==> config.mk <==
export PLATFORM = asap7
export DESIGN_NAME = ycr_clk_gate_ctrl_flat
export DESIGN_NICKNAME = d
export VERILOG_FILES = /design/src/rtl/ycr_clk_gate_ctrl_if.sv /design/src/rtl/ycr_clk_gate_ctrl.sv /design/src/flat_wrapper.sv
export SDC_FILE = /design/constraint.sdc
export NUM_CORES = 1
export LEC_CHECK = 0
export BUFFER_PORTS_ARGS = -buffer_cell BUFx2_ASAP7_75t_R
export CAP_MARGIN = 40
export CORE_MARGIN = 1
export CORE_UTILIZATION = 52
export CORNER = WC
export DETAILED_ROUTE_END_ITERATION = 16
export PLACE_DENSITY = 0.78
export SYNTH_ARGS = -nofsm -noshare
export SYNTH_HDL_FRONTEND = slang
export SYNTH_SLANG_ARGS = --single-unit
==> constraint.sdc <==
# times in ps, capacitances in fF
create_clock -name clk -period 500 [get_ports clk]
set_clock_uncertainty 20 [all_clocks]
set_input_delay 100 -clock clk [delete_from_list [all_inputs] [get_ports clk]]
set_output_delay 100 -clock clk [all_outputs]
set_load 1 [all_outputs]
==> src/rtl/ycr_clk_gate_ctrl_if.sv <==
// ---------------------------------------------------------------------------
// ycr_clk_gate_ctrl_if
//
// Bundles the sleep/wake signalling between the core and the clock-gating
// controller, together with the controller's outputs toward the gate cell
// and the statistics counter.
//
// Signals
//   test_mode    DFT override, forces the core clock enabled
//   sleep_req    level sleep request from the core (WFI)
//   pipe_idle    pipeline and memory interfaces quiescent
//   wake_irq     pending enabled interrupt, level
//   wake_dbg     debug halt request, level
//   cnt_clr      synchronous clear of sleep_cycles
//   clk_en       enable to the clock-gate cell
//   sleep_ack    high while the core clock is gated
//   wake_done    one-cycle pulse when the clock has been restored
//   sleep_cycles count of cycles spent gated (saturating)
//
// Handshake: sleep_req is a level request and sleep_ack is its level
// acknowledge. The request is honoured only once the pipeline has been idle
// long enough; sleep_ack then stays high for as long as the clock is gated,
// independent of sleep_req, and drops on the same edge that re-enables the
// clock. wake_irq/wake_dbg are levels and need no acknowledge: wake_done
// marks the first normal cycle after the clock is restored.
//
// Modports
//   master  core/system side driving requests
//   slave   the controller
// ---------------------------------------------------------------------------
interface ycr_clk_gate_ctrl_if;
  logic        test_mode;
  logic        sleep_req;
  logic        pipe_idle;
  logic        wake_irq;
  logic        wake_dbg;
  logic        cnt_clr;
  logic        clk_en;
  logic        sleep_ack;
  logic        wake_done;
  logic [31:0] sleep_cycles;

  modport master (
    output test_mode,
    output sleep_req,
    output pipe_idle,
    output wake_irq,
    output wake_dbg,
    output cnt_clr,
    input  clk_en,
    input  sleep_ack,
    input  wake_done,
    input  sleep_cycles
  );

  modport slave (
    input  test_mode,
    input  sleep_req,
    input  pipe_idle,
    input  wake_irq,
    input  wake_dbg,
    input  cnt_clr,
    output clk_en,
    output sleep_ack,
    output wake_done,
    output sleep_cycles
  );
endinterface

==> src/rtl/ycr_clk_gate_ctrl.sv <==
// ---------------------------------------------------------------------------
// ycr_clk_gate_ctrl
//
// Clock-gating controller for the core clock. Runs on the free-running clock
// and drives the enable of the core clock-gate cell. The core clock is
// stopped after a sleep request once the pipeline has been quiescent for
// IDLE_DLY consecutive cycles, and restarted on an interrupt or debug wake
// event. After restart the clock runs WAKE_DLY cycles before wake_done pulses.
//
// Parameters
//   IDLE_DLY  consecutive idle cycles in DRAIN before gating (1..255)
//   WAKE_DLY  cycles spent in WAKE before wake_done (1..255)
//
// Ports
//   clk          free-running (ungated) clock
//   rst_n        asynchronous active-low reset
//   gate_if      slave side of ycr_clk_gate_ctrl_if (requests in, enable,
//                acknowledge, wake pulse and statistics out)
//   dbg_state_o  current controller state:
//                0 = RUN, 1 = DRAIN, 2 = SLEEP, 3 = WAKE
// ---------------------------------------------------------------------------
module ycr_clk_gate_ctrl #(
  parameter int unsigned IDLE_DLY = 4,
  parameter int unsigned WAKE_DLY = 2
) (
  input  logic               clk,
  input  logic               rst_n,
  ycr_clk_gate_ctrl_if.slave gate_if,
  output logic [1:0]         dbg_state_o
);

  typedef enum logic [1:0] {
    ST_RUN   = 2'd0,
    ST_DRAIN = 2'd1,
    ST_SLEEP = 2'd2,
    ST_WAKE  = 2'd3
  } state_e;

  // Terminal values of the shared DRAIN/WAKE counter.
  localparam logic [7:0] IDLE_LAST = 8'(IDLE_DLY - 1);
  localparam logic [7:0] WAKE_LAST = 8'(WAKE_DLY - 1);

  localparam logic [31:0] CNT_MAX = 32'hFFFF_FFFF;

  state_e      state_q;
  logic [7:0]  dcnt_q;
  logic        gate_q;
  logic        wake_done_q;
  logic [31:0] sleep_cycles_q;

  logic        wake;
  logic        leave_req;

  assign wake = gate_if.wake_irq | gate_if.wake_dbg;

  // Anything that cancels an in-progress drain (or prevents one starting).
  assign leave_req = ~gate_if.sleep_req | wake | gate_if.test_mode;

  // -------------------------------------------------------------------------
  // Controller FSM. gate_q is set on the same edge that enters SLEEP and
  // cleared on the edge that leaves it, so it is high exactly while the
  // state is SLEEP and clk_en only ever moves on a rising clk edge.
  // -------------------------------------------------------------------------
  always_ff @(posedge clk or negedge rst_n) begin
    if (!rst_n) begin
      state_q     <= ST_RUN;
      dcnt_q      <= 8'd0;
      gate_q      <= 1'b0;
      wake_done_q <= 1'b0;
    end else begin
      wake_done_q <= 1'b0;
      case (state_q)
        ST_RUN: begin
          // A pending wake holds the core running even with sleep_req set.
          if (!leave_req) begin
            state_q <= ST_DRAIN;
            dcnt_q  <= 8'd0;
          end
        end

        ST_DRAIN: begin
          // Cancellation wins over the final idle count, so a wake on the
          // last drain cycle never produces a gated cycle.
          if (leave_req) begin
            state_q <= ST_RUN;
          end else if (!gate_if.pipe_idle) begin
            // Any busy cycle restarts the full idle window.
            dcnt_q <= 8'd0;
          end else if (dcnt_q == IDLE_LAST) begin
            state_q <= ST_SLEEP;
            gate_q  <= 1'b1;
          end else begin
            dcnt_q <= dcnt_q + 8'd1;
          end
        end

        ST_SLEEP: begin
          // sleep_req/pipe_idle come from the frozen core and are ignored.
          if (wake || gate_if.test_mode) begin
            state_q <= ST_WAKE;
            dcnt_q  <= 8'd0;
            gate_q  <= 1'b0;
          end
        end

        ST_WAKE: begin
          // Further wake events are irrelevant here; the clock is running.
          dcnt_q <= dcnt_q + 8'd1;
          if (dcnt_q == WAKE_LAST) begin
            state_q     <= ST_RUN;
            wake_done_q <= 1'b1;
          end
        end

        default: begin
          state_q <= ST_RUN;
          dcnt_q  <= 8'd0;
          gate_q  <= 1'b0;
        end
      endcase
    end
  end

  // -------------------------------------------------------------------------
  // Gated-cycle statistics. Clear wins over increment; the count sticks at
  // all-ones instead of wrapping.
  // -------------------------------------------------------------------------
  always_ff @(posedge clk or negedge rst_n) begin
    if (!rst_n) begin
      sleep_cycles_q <= 32'd0;
    end else if (gate_if.cnt_clr) begin
      sleep_cycles_q <= 32'd0;
    end else if (state_q == ST_SLEEP && sleep_cycles_q != CNT_MAX) begin
      sleep_cycles_q <= sleep_cycles_q + 32'd1;
    end
  end

  // -------------------------------------------------------------------------
  // Outputs. test_mode is ORed in combinationally so scan can force the
  // clock on in the same cycle; reset clears gate_q asynchronously, which
  // re-enables the clock without needing an edge.
  // -------------------------------------------------------------------------
  assign gate_if.clk_en       = ~gate_q | gate_if.test_mode;
  assign gate_if.sleep_ack    = gate_q;
  assign gate_if.wake_done    = wake_done_q;
  assign gate_if.sleep_cycles = sleep_cycles_q;
  assign dbg_state_o          = state_q;

endmodule
==> src/flat_wrapper.sv <==
// flat-port wrapper written by rule: the top's interface ports become plain ports
module ycr_clk_gate_ctrl_flat 
#(
  parameter int unsigned IDLE_DLY = 4,
  parameter int unsigned WAKE_DLY = 2
)
  (clk, rst_n, dbg_state_o, gate_if_test_mode, gate_if_sleep_req, gate_if_pipe_idle, gate_if_wake_irq, gate_if_wake_dbg, gate_if_cnt_clr, gate_if_clk_en, gate_if_sleep_ack, gate_if_wake_done, gate_if_sleep_cycles);
  ycr_clk_gate_ctrl_if gate_if_i ();
  input  logic clk;
  input  logic rst_n;
  output logic [1:0] dbg_state_o;
  input wire logic [$bits(gate_if_i.test_mode)-1:0] gate_if_test_mode;
  input wire logic [$bits(gate_if_i.sleep_req)-1:0] gate_if_sleep_req;
  input wire logic [$bits(gate_if_i.pipe_idle)-1:0] gate_if_pipe_idle;
  input wire logic [$bits(gate_if_i.wake_irq)-1:0] gate_if_wake_irq;
  input wire logic [$bits(gate_if_i.wake_dbg)-1:0] gate_if_wake_dbg;
  input wire logic [$bits(gate_if_i.cnt_clr)-1:0] gate_if_cnt_clr;
  output wire logic [$bits(gate_if_i.clk_en)-1:0] gate_if_clk_en;
  output wire logic [$bits(gate_if_i.sleep_ack)-1:0] gate_if_sleep_ack;
  output wire logic [$bits(gate_if_i.wake_done)-1:0] gate_if_wake_done;
  output wire logic [$bits(gate_if_i.sleep_cycles)-1:0] gate_if_sleep_cycles;
  assign gate_if_i.test_mode = gate_if_test_mode;
  assign gate_if_i.sleep_req = gate_if_sleep_req;
  assign gate_if_i.pipe_idle = gate_if_pipe_idle;
  assign gate_if_i.wake_irq = gate_if_wake_irq;
  assign gate_if_i.wake_dbg = gate_if_wake_dbg;
  assign gate_if_i.cnt_clr = gate_if_cnt_clr;
  assign gate_if_clk_en = gate_if_i.clk_en;
  assign gate_if_sleep_ack = gate_if_i.sleep_ack;
  assign gate_if_wake_done = gate_if_i.wake_done;
  assign gate_if_sleep_cycles = gate_if_i.sleep_cycles;
  ycr_clk_gate_ctrl #(.IDLE_DLY(IDLE_DLY), .WAKE_DLY(WAKE_DLY)) u_core (.clk(clk), .rst_n(rst_n), .gate_if(gate_if_i), .dbg_state_o(dbg_state_o));
endmodule
### After elaboration in Yosys (flattened, before gate mapping)

Cells that the tools add are included.

* register bits after elaboration: 44
* input port bits: 8
* output and inout bits: 37
* logic and storage cells: 58

* $add $sub $neg: 2
* equal/unequal tests: 15
* mux-type cells: 22
* bitwise operators: 6
* reduce and logical (&&, ||, !) cells: 8

Operators by type and width (number)
* 32-bit 2-to-1 mux: 2
* 8-bit 2-to-1 mux: 5
* 32-bit by 1-bit adder with 32-bit output (second input constant): 1
* 32-bit != test (second input constant): 1
* 8-bit one-hot mux with 4 select lines: 1
* 2-bit 2-to-1 mux: 6
* 5-bit AND reduction: 2
* 8-bit by 1-bit adder with 8-bit output (second input constant): 1
* 8-bit by 1-bit == test with 1-bit output (second input constant): 1
* 8-bit by 2-bit == test with 1-bit output (second input constant): 1
* 2-bit one-hot mux with 4 select lines: 1
* 1-bit 2-to-1 mux: 6
* 2-bit by 1-bit != test with 1-bit output (second input constant): 3
* 2-bit != test (second input constant): 3
* 2-bit == test (second input constant): 2
* 1-bit OR: 4
* 4-bit AND reduction: 1
* 2-bit nonzero test: 2
* 3-bit by 1-bit != test with 1-bit output (second input constant): 1
* 3-bit by 2-bit != test with 1-bit output (second input constant): 1
* 3-bit != test (second input constant): 1
* 2-bit by 1-bit == test with 1-bit output (second input constant): 1
* 2-bit logical NOT: 1
* 1-bit NOT: 2
* 3 further kinds: 3

### Logic depth before layout (Yosys ltp)

Gate-level depths: netlist of the first run.

* word-level depth: 5
* depth in mapped cells: 9
* mapped depth without buffers: 5

### Least setup slack after synthesis of the first run

No wires, ideal clock.

* path type: register -> register
* start point: register u_core.sleep_cycles_q[0] (netlist: u_core.gate_if.sleep_cycles[0])
* end point: register u_core.sleep_cycles_q[15] (netlist: u_core.gate_if.sleep_cycles[15])
* setup time: 35.2 ps
* arrival time: 466.8 ps
* required time: 444.8 ps
* slack: -22.0 ps
* stages on the path, launching flop included: 10
* path buffers: 4
* clock period less this slack: 522.0 ps
* path through: DFFASRHQNx1 OR5x1 BUFx3 OR3x1 BUFx6f OA31x2 BUFx6f BUFx12f NAND2x1 AND3x2

* cells in the longest elaborated chain, start to end: 3
* elaborated cells between the ends (all ways): 6
* classes of those cells: add/sub (1); eq/ne (1); mux (2); reduce/logical (2)

Ends and longest elaborated chain
* start, declared: line ycr_clk_gate_ctrl.sv:49 `logic [31:0] sleep_cycles_q;`
* start signal, assigned: line ycr_clk_gate_ctrl.sv:134 `sleep_cycles_q <= sleep_cycles_q + 32'd1;`
* 32-bit by 1-bit adder with 32-bit output / 32-bit != test (equally long branches): line ycr_clk_gate_ctrl.sv:134, ycr_clk_gate_ctrl.sv:133
* 32-bit 2-to-1 mux / 1-bit logical AND (equally long branches): line ycr_clk_gate_ctrl.sv:133 `end else if (state_q == ST_SLEEP && sleep_cycles_q != CNT_MAX) begin`
* 32-bit 2-to-1 mux / 2-bit nonzero test (equally long branches)

Parallel ways exist; a longest one is shown, timed or not. The select of a mux whose other input is x is not followed.
A chain may end at the register's enable or synchronous reset.

### Final worst setup path of the first run

* start point: register u_core.sleep_cycles_q[0] (netlist: u_core.gate_if.sleep_cycles[0])
* end point: register u_core.sleep_cycles_q[31] (netlist: u_core.gate_if.sleep_cycles[31])

The elaborated chain is that of the path after synthesis.

==> results_tabular.tex, run 1 <==
\begin{tabular}{lr}
\hline
Metric & Value \\
\hline
\multicolumn{2}{l}{\textbf{Status}} \\
Status & finished clean \\
\multicolumn{2}{l}{\textbf{Critical path}} \\
Reg2Reg Depth & 6 \\
Crit-path max FO & 5 \\
Required time of the critical path & 528 ps \\
Crit path from & u\_core.gate\_if.sleep\_cycles[0] \\
Worst flop-to-flop path startpoint & u\_core.gate\_if.sleep\_cycles[0] \\
Critical path arrival & 523 ps \\
Kind of capture point of the worst setup path & register \\
Type of the worst setup path & reg -> reg \\
Startpoint type of the worst setup path & register \\
\multicolumn{2}{l}{\textbf{Drt}} \\
Post-DR wirelength/cell & 1.75 um \\
First-pass iteration count of the detailed router & 4 \\
Final wirelength & approximately 820 um \\
Post-detailed-route DRC marker count & 0 \\
Drt first-iter violations & 36 \\
Number of routed nets with antenna violations & 0 \\
Number of vias per cell after detailed routing & 6.70 \\
Count of vias placed by the detailed router & 3,150 \\
\multicolumn{2}{l}{\textbf{Die}} \\
Die H & around 11 um \\
Die area & 114 um2 \\
I/O pin cnt & 45 \\
Initial standard-cell utilization of the core & 54.2\% \\
Die W & 10.7 um \\
Core area & between 70 and 80 um2 \\
Number of cell rows & 31 \\
\multicolumn{2}{l}{\textbf{Clock tree}} \\
Post-CTS clock slew at the launch and capture registers of the worst setup and hold paths & 56 ps \\
Cell chosen for the clock root & BUFx2 \\
Hold buffer count at cts & 0 \\
Number of sinks handled by clock tree synthesis & 44 \\
Number of buffers created by CTS & 5 \\
Clock insertion delay at the later pin of the skew report & 82 ps \\
H-tree levels & 2 \\
Maximum clock path buffer count & 2 \\
TritonCTS clock tree & done \\
\multicolumn{2}{l}{\textbf{Synthesis}} \\
Netlist cell types & 39 \\
Synthesized flop and latch total & between 40 and 50 \\
Portion of the post-synthesis area used by sequential elements & 42.5\% \\
Avg Inst Size Synth & 0.140 um2 \\
Area share of the largest cell type after synthesis & 42.5\% \\
Most area-hungry cell type in the Yosys netlist & DFFASRHQNx1 \\
Yosys warns & 1 \\
Number of standard cells after synthesis & 280 \\
Ranking of synthesized cells by area & DFFASRHQNx1 (43\%), INVx1 (5.1\%), OR4x1 (4.4\%), OR3x1 (4.2\%), AND3x1 (3.6\%) \\
Summed instance area of the synthesized netlist & 39.2 um2 \\
\multicolumn{2}{l}{\textbf{Global routing}} \\
GRT Total Usage & 9.01\% \\
Global-route wire length before repair & approximately 1300 um \\
Grt total ovfl & 0 \\
Number of global-route vias before repair & 2,882 \\
Largest net degree at the start of global routing & 24 \\
\multicolumn{2}{l}{\textbf{Hold path}} \\
Kind of path behind the tightest hold check & in -> async \\
\multicolumn{2}{l}{\textbf{Pwr}} \\
Power Density & 1910 mW/mm2 \\
Leakage power of the design & between 500 and 600 nW \\
Worst supply voltage drop on vdd & 0.910 mV \\
\multicolumn{2}{l}{\textbf{Layout}} \\
Commonest non-fill, non-tap cells in the layout & BUFx2 (94), INVx1 (46), DFFASRHQNx1 (44), TIEHIx1 (44), OR3x1 (19) \\
P\&R area growth vs syn & 24.9\% \\
Area of the multi-input gates & $\sim$19 um2 \\
Fin nets & around 420 \\
Most common cell after layout, fill and taps aside & BUFx2 \\
Fraction of final layout cells with drive strength greater than 1 & approximately 34\% \\
Fill cell instance count of the final layout & 400 \\
Final antenna diode count & 0 \\
Register area & 16.7 um2 \\
\multicolumn{2}{l}{\textbf{Timing}} \\
Final setup slack of the worst path & 4.51 ps \\
Max frequency & 2020 MHz \\
Number of setup violations in the final report & 0 \\
Final critical-path required period & 495 ps \\
Unrepaired setup endpoints after global routing & yes \\
Max-slew violations & 0 \\
Slew headroom & 50.9\% \\
Hold Worst Slack & 9.89 ps \\
Slew @ Worst Pin & 157 ps \\
Hold Violations, Final & 0 \\
Period utilization & 99.1\% \\
\multicolumn{2}{l}{\textbf{Placement}} \\
Placement-stage worst setup slack & -1.14 ps \\
Post-detailed-placement half-perimeter wirelength & 626 um \\
GPL Wtd Cong & $\sim$0.56 \\
Port buffer count & 44 \\
\multicolumn{2}{l}{\textbf{Job}} \\
Maximum Capacitance Violations & 0 \\
\hline
\end{tabular}
-- where the power goes --
group	internal, mW	switching, mW	leakage (nW)
Combinational	0.00192	0.00625	476
Sequential	0.0436	0.000185	78.8
Clock	0.0163	0.0246	9.90
Total	0.0618	0.0311	565
-- synth_stat cells --
cell type,number
BUFx6f,3
AO221x1,1
AND2x2,6
AND3x1,16
BUFx3,3
OR4x2,4
TIEHIx1,1
OR3x1,19
OR2x4,1
OR4x1,17
BUFx4f,1
OAI21x1,11
NAND3x1,1
OA221x2,1
OA211x2,4
OA31x2,1
AO31x2,1
AOI21x1,9
AO32x1,1
AOI221x1,4
DFFASRHQNx1,44
AO21x1,16
NOR3x2,1
AOI211x1,4
XNOR2x2,1
BUFx12f,1
AND4x1,5
INVx1,46
NOR3x1,4
OA22x2,1
AO22x1,1
OA21x2,12
OR5x1,7
AND3x2,1
NOR2x1,10
OAI22x1,1
NAND2x1,7
OR2x2,5
BUFx2,8
-- final timing paths --
check                                             endpoint  slack (ps)
min reg2reg                               u_core.dcnt_q[3]          69
max reg2reg                u_core.gate_if.sleep_cycles[31]           5
min in group clk                     u_core.dbg_state_o[1]          47
min                         u_core.gate_if.sleep_cycles[0]          10
max                        u_core.gate_if.sleep_cycles[31]           5
max in group asynchronous            u_core.dbg_state_o[0]         313
-- flip-flops by register name (all words and copies together), names as in the netlist --
register,cells
u_core.dbg_state_o,2
u_core.gate_if.sleep_ack,1
u_core.gate_if.wake_done,1
u_core.dcnt_q,8
u_core.gate_if.sleep_cycles,32
-- area by class of cell --
class,instances,share of cell area [%]
clock buffers,8,1.40
inverters,46,4.11
multi-input cells,174,38.9
flip-flops and latches,44,34.0
well taps,62,3.69
tie cells,44,3.93
repair buffers,92,14.0
-- worst max-delay path, cell delays in order, from the launching register on --
cell	delay, ps
DFFASRHQNx1	102
OR5x1	89
OR3x1	68
BUFx3	43
OR4x1	64
OR3x1	56
AOI21x1	20
-- cells by family after synthesis --
group	Yosys count	share of synthesized area, %
flops	44	42.5
buf+inv	62	9.37
simple gates	104	26.4
compound gates	68	21.2
other cells	1	0.112
xor+xnor	1	0.409
-- per-layer routing --
| metal | wire, um | global-route usage (%) | vias up |
|---|---|---|---|
| M1 | - | - | 1198 |
| M2 | 295 | 21.0 | 1709 |
| M3 | 403 | 18.0 | 215 |
| M4 | 98 | 2.70 | 28 |
| M5 | 23 | 2.40 | 0 |
| M6 | 0 | 0 | 0 |
| M7 | 0 | 0 | - |
-- timing repair --
action / in CTS / in global routing
endpoints found under the setup margin: 9 / 16
pin swaps: 1 / 5
setup buffers: 7 / 4
resized for setup: 0 / 1
cloned: 0 / 1
-- per-stage QoR --
| stage | util (%) | TNS [ps] | area (um2) | cells | power [mW] |
|---|---|---|---|---|---|
| global route | 67.7 | -14.2 | 49.0 | 470 | 0.0973 |
| CTS | 67.0 | 0 | 48.5 | 465 | 0.0940 |
| finish | 67.7 | 0 | 49.0 | 470 | 0.0935 |
| floorplan | - | -80.7 | 41.1 | 323 | 0.0505 |
| global placement | 65.2 | 0 | 47.2 | 450 | 0.0539 |
| detailed placement | 65.2 | -1.14 | 47.2 | 450 | 0.0540 |
Note: power is estimated with default switching activity, not from simulation.
==> run 2, diff against run 1 <==
--- a/config.mk
+++ b/config.mk
@@ -7,6 +7,7 @@
 export LEC_CHECK = 0
 export BUFFER_PORTS_ARGS = -buffer_cell BUFx2_ASAP7_75t_R
 export CAP_MARGIN = 40
+export CORE_ASPECT_RATIO = 0.8
 export CORE_MARGIN = 1
 export CORE_UTILIZATION = 52
 export CORNER = WC
==> run 2 against run 1 <==
Combinational power about the same. Highest routed layer unchanged. Non-clock buffer count shrank 2. Register-to-register slack about the same. Routed wire length rose by 1.9%. Power increased by 2.0%. Largest cell class unchanged. Flip-flop and latch count is the same. Cell count is 1.7% lower.
==> results_tabular.tex, run 2 (synthesis gave the netlist of run 1 again) <==
\begin{tabular}{lr}
\hline
Metric & Value \\
\hline
\multicolumn{2}{l}{\textbf{Timing}} \\
Unrepaired setup endpoints after global routing & yes \\
Final critical-path required period & 495 ps (-0.944 ps) \\
Hold Violations, Final & 0 (unchanged) \\
Slew @ Worst Pin & 200 ps (+43.0 ps) \\
Period utilization & 98.9\% (-0.19 points) \\
Max-slew violations & 0 (unchanged) \\
Final setup slack of the worst path & 5.45 ps (+0.944 ps) \\
Total Neg Setup Slack & 0 ps (unchanged) \\
Max frequency & 2020 MHz (+0.19\%) \\
Slew headroom & 37.5\% (-13 points) \\
Hold Worst Slack & 19.2 ps (+9.29 ps) \\
Number of setup violations in the final report & 0 (unchanged) \\
\multicolumn{2}{l}{\textbf{Layout}} \\
Commonest non-fill, non-tap cells in the layout & BUFx2 (91), INVx1 (46), DFFASRHQNx1 (44), TIEHIx1 (44), OR3x1 (18) \\
Fin nets & 413 (-0.48\%) \\
Area of the multi-input gates & 19.1 um2 (+0.15\%) \\
P\&R area growth vs syn & 24.3\% \\
Most common cell after layout, fill and taps aside & BUFx2 \\
Fill cell instance count of the final layout & 406 (+1.5\%) \\
Post-Layout Inst Area & 48.8 um2 (-0.48\%) \\
Fin cells & 462 (-1.7\%) \\
Register area & 16.7 um2 (unchanged) \\
Final antenna diode count & 0 (unchanged) \\
Final design utilization & 66.7\% (-1.0 points) \\
Number of flip-flops in the largest register & 32 (unchanged) \\
Fraction of final layout cells with drive strength greater than 1 & 34.5\% (+0.17 points) \\
\multicolumn{2}{l}{\textbf{Clock tree}} \\
TritonCTS clock tree & done \\
Cell chosen for the clock root & BUFx2 \\
H-tree levels & 2 (unchanged) \\
Number of sinks handled by clock tree synthesis & 44 (unchanged) \\
Number of buffers created by CTS & 5 (unchanged) \\
Maximum clock path buffer count & 2 (unchanged) \\
Hold buffer count at cts & 0 (unchanged) \\
Post-CTS clock slew at the launch and capture registers of the worst setup and hold paths & 67 ps (+12 ps) \\
Clock insertion delay at the later pin of the skew report & 85 ps (+2 ps) \\
\multicolumn{2}{l}{\textbf{Global routing}} \\
GR Util M3 & 17.4\% (-0.56 points) \\
Global-route wire length before repair & 1370 um (+2.8\%) \\
Global-route track usage on M4 & 2.41\% (-0.30 points) \\
Grt total ovfl & 0 (unchanged) \\
M2 layer usage reported by global route & 22.7\% (+1.7 points) \\
Number of global-route vias before repair & 2,868 (-0.49\%) \\
Largest net degree at the start of global routing & 30 (+25\%) \\
GRT Total Usage & 9.10\% (+0.091 points) \\
Layer with the highest usage & M2 \\
\multicolumn{2}{l}{\textbf{Drt}} \\
Drt first-iter violations & 80 (+120\%) \\
Post-detailed-route DRC marker count & 0 (unchanged) \\
M4 Routed Length & 112 um (+14\%) \\
Number of routed nets with antenna violations & 0 (unchanged) \\
Count of vias placed by the detailed router & 3,201 (+1.6\%) \\
First-pass iteration count of the detailed router & 3 (-1) \\
Final wirelength & 838 um (+1.9\%) \\
Number of vias per cell after detailed routing & 6.93 (+3.4\%) \\
Post-DR wirelength/cell & 1.81 um (+3.7\%) \\
Routed length on M3 & 403 um (unchanged) \\
Wire length on M2 & 298 um (+1.0\%) \\
\multicolumn{2}{l}{\textbf{Placement}} \\
Post-detailed-placement cell area & 47.3 um2 (+0.34\%) \\
Cell count after placement & 448 (-0.44\%) \\
Placement-stage worst setup slack & -0.368 ps (+0.776 ps) \\
Post-detailed-placement half-perimeter wirelength & 639 um (+2.1\%) \\
Port buffer count & 44 (unchanged) \\
GPL Wtd Cong & 0.568 (+1.4\%) \\
\multicolumn{2}{l}{\textbf{Die}} \\
I/O pin cnt & 45 (unchanged) \\
Initial standard-cell utilization of the core & 53.7\% (-0.56 points) \\
Die W & 11.7 um (+9.6\%) \\
Number of cell rows & 28 (-9.7\%) \\
Die H & 9.77 um (-8.6\%) \\
Die area & 114 um2 (+0.19\%) \\
Core area & 73.1 um2 (+1.0\%) \\
\multicolumn{2}{l}{\textbf{Pwr}} \\
Share of power burned in combinational logic & 9.1\% (-0.2 points) \\
Worst supply voltage drop on vdd & 0.858 mV (-5.7\%) \\
Clock Power Share & 44.8\% (+1.0 points) \\
Power Total & 95.3 uW (+2.0\%) \\
Net switching fraction of the power & 33.9\% (+0.65 points) \\
Internal power & 62.4 uW (+0.97\%) \\
Net load switching power & 32.3 uW (+4.0\%) \\
Power Density & 1950 mW/mm2 (+2.4\%) \\
Part of the total power dissipated in sequential elements & 46.1\% (-0.9 points) \\
Leakage power of the design & 562 nW (-0.56\%) \\
\multicolumn{2}{l}{\textbf{Critical path}} \\
Crit-path max FO & 4 (-1) \\
Required time of the critical path & 534 ps (+6 ps) \\
R2R Setup Slk & 5 ps (about the same) \\
Startpoint type of the worst setup path & register \\
Critical path arrival & 529 ps (+5 ps) \\
Kind of capture point of the worst setup path & register \\
Type of the worst setup path & reg -> reg \\
\multicolumn{2}{l}{\textbf{Job}} \\
Maximum Capacitance Violations & 0 (unchanged) \\
\multicolumn{2}{l}{\textbf{Status}} \\
Status & finished clean \\
\multicolumn{2}{l}{\textbf{Hold path}} \\
Kind of path behind the tightest hold check & in -> async \\
\hline
\end{tabular}
run 2: cell types whose count changed in the layout (fill, tap and decap cells not counted):
cell	previous run	this run
BUFx2	94	91
BUFx8	1	0
BUFx10	0	1
OR4x2	4	5
OR3x2	0	1
INVx3	0	1
BUFx3	4	3
OR4x1	17	16
BUFx5	0	1
OR3x1	19	18
run 2: per-layer routing:
layer | vias to the layer above | part of all wire, %
M7 | - | 0
M4 | 36 | 13
M2 | 1721 | 36
M6 | 0 | 0
M5 | 0 | 2.9
M1 | 1194 | -
M3 | 250 | 48
run 2: worst max-delay path, cell delays in order, from the launching register on:
cell	delay [ps]
DFFASRHQNx1	107
OR4x1	70
OR5x1	109
OR3x1	77
NAND3x1	39
AND3x1	42
run 2: layout make-up:
class,count,area share (%)
Clock inverter,1,0.150
Inverter,46,4.13
Multi-Input combinational cell,174,39.1
Tap cell,56,3.35
Clock buffer,7,1.32
Tie cell,44,3.95
Sequential cell,44,34.2
Timing Repair Buffer,90,13.8
run 2: final timing paths:
kind                                                  from                        endpoint  cells past startpoint
setup / recovery           u_core.gate_if.sleep_cycles[26]  u_core.gate_if.sleep_cycles[8]                      5
hold / removal                                       rst_n  u_core.gate_if.sleep_cycles[0]                      1
setup reg to reg           u_core.gate_if.sleep_cycles[26]  u_core.gate_if.sleep_cycles[8]                      5
hold reg to reg                           u_core.dcnt_q[3]                u_core.dcnt_q[3]                      1
max in group asynchronous                            rst_n  u_core.gate_if.sleep_cycles[6]                      2
min in group clk                           gate_if_cnt_clr  u_core.gate_if.sleep_cycles[5]                      2
run 2: power groups by stage:
stage	combinational, mW	sequential (mW)	clock, mW
after global placement	0.00845	0.0455	0
after CTS	0.00856	0.0439	0.0429
after global routing	0.00930	0.0439	0.0455
final	0.00868	0.0439	0.0427
after detailed placement	0.00854	0.0455	0
after floorplan	0.00501	0.0455	0
run 2: what timing repair did:
action | CTS | global route
cloned | 1 | 0
gates resized for setup | 1 | 1
setup endpoints to repair | 9 | 3
pin swaps | 0 | 3
setup buffers | 3 | 2
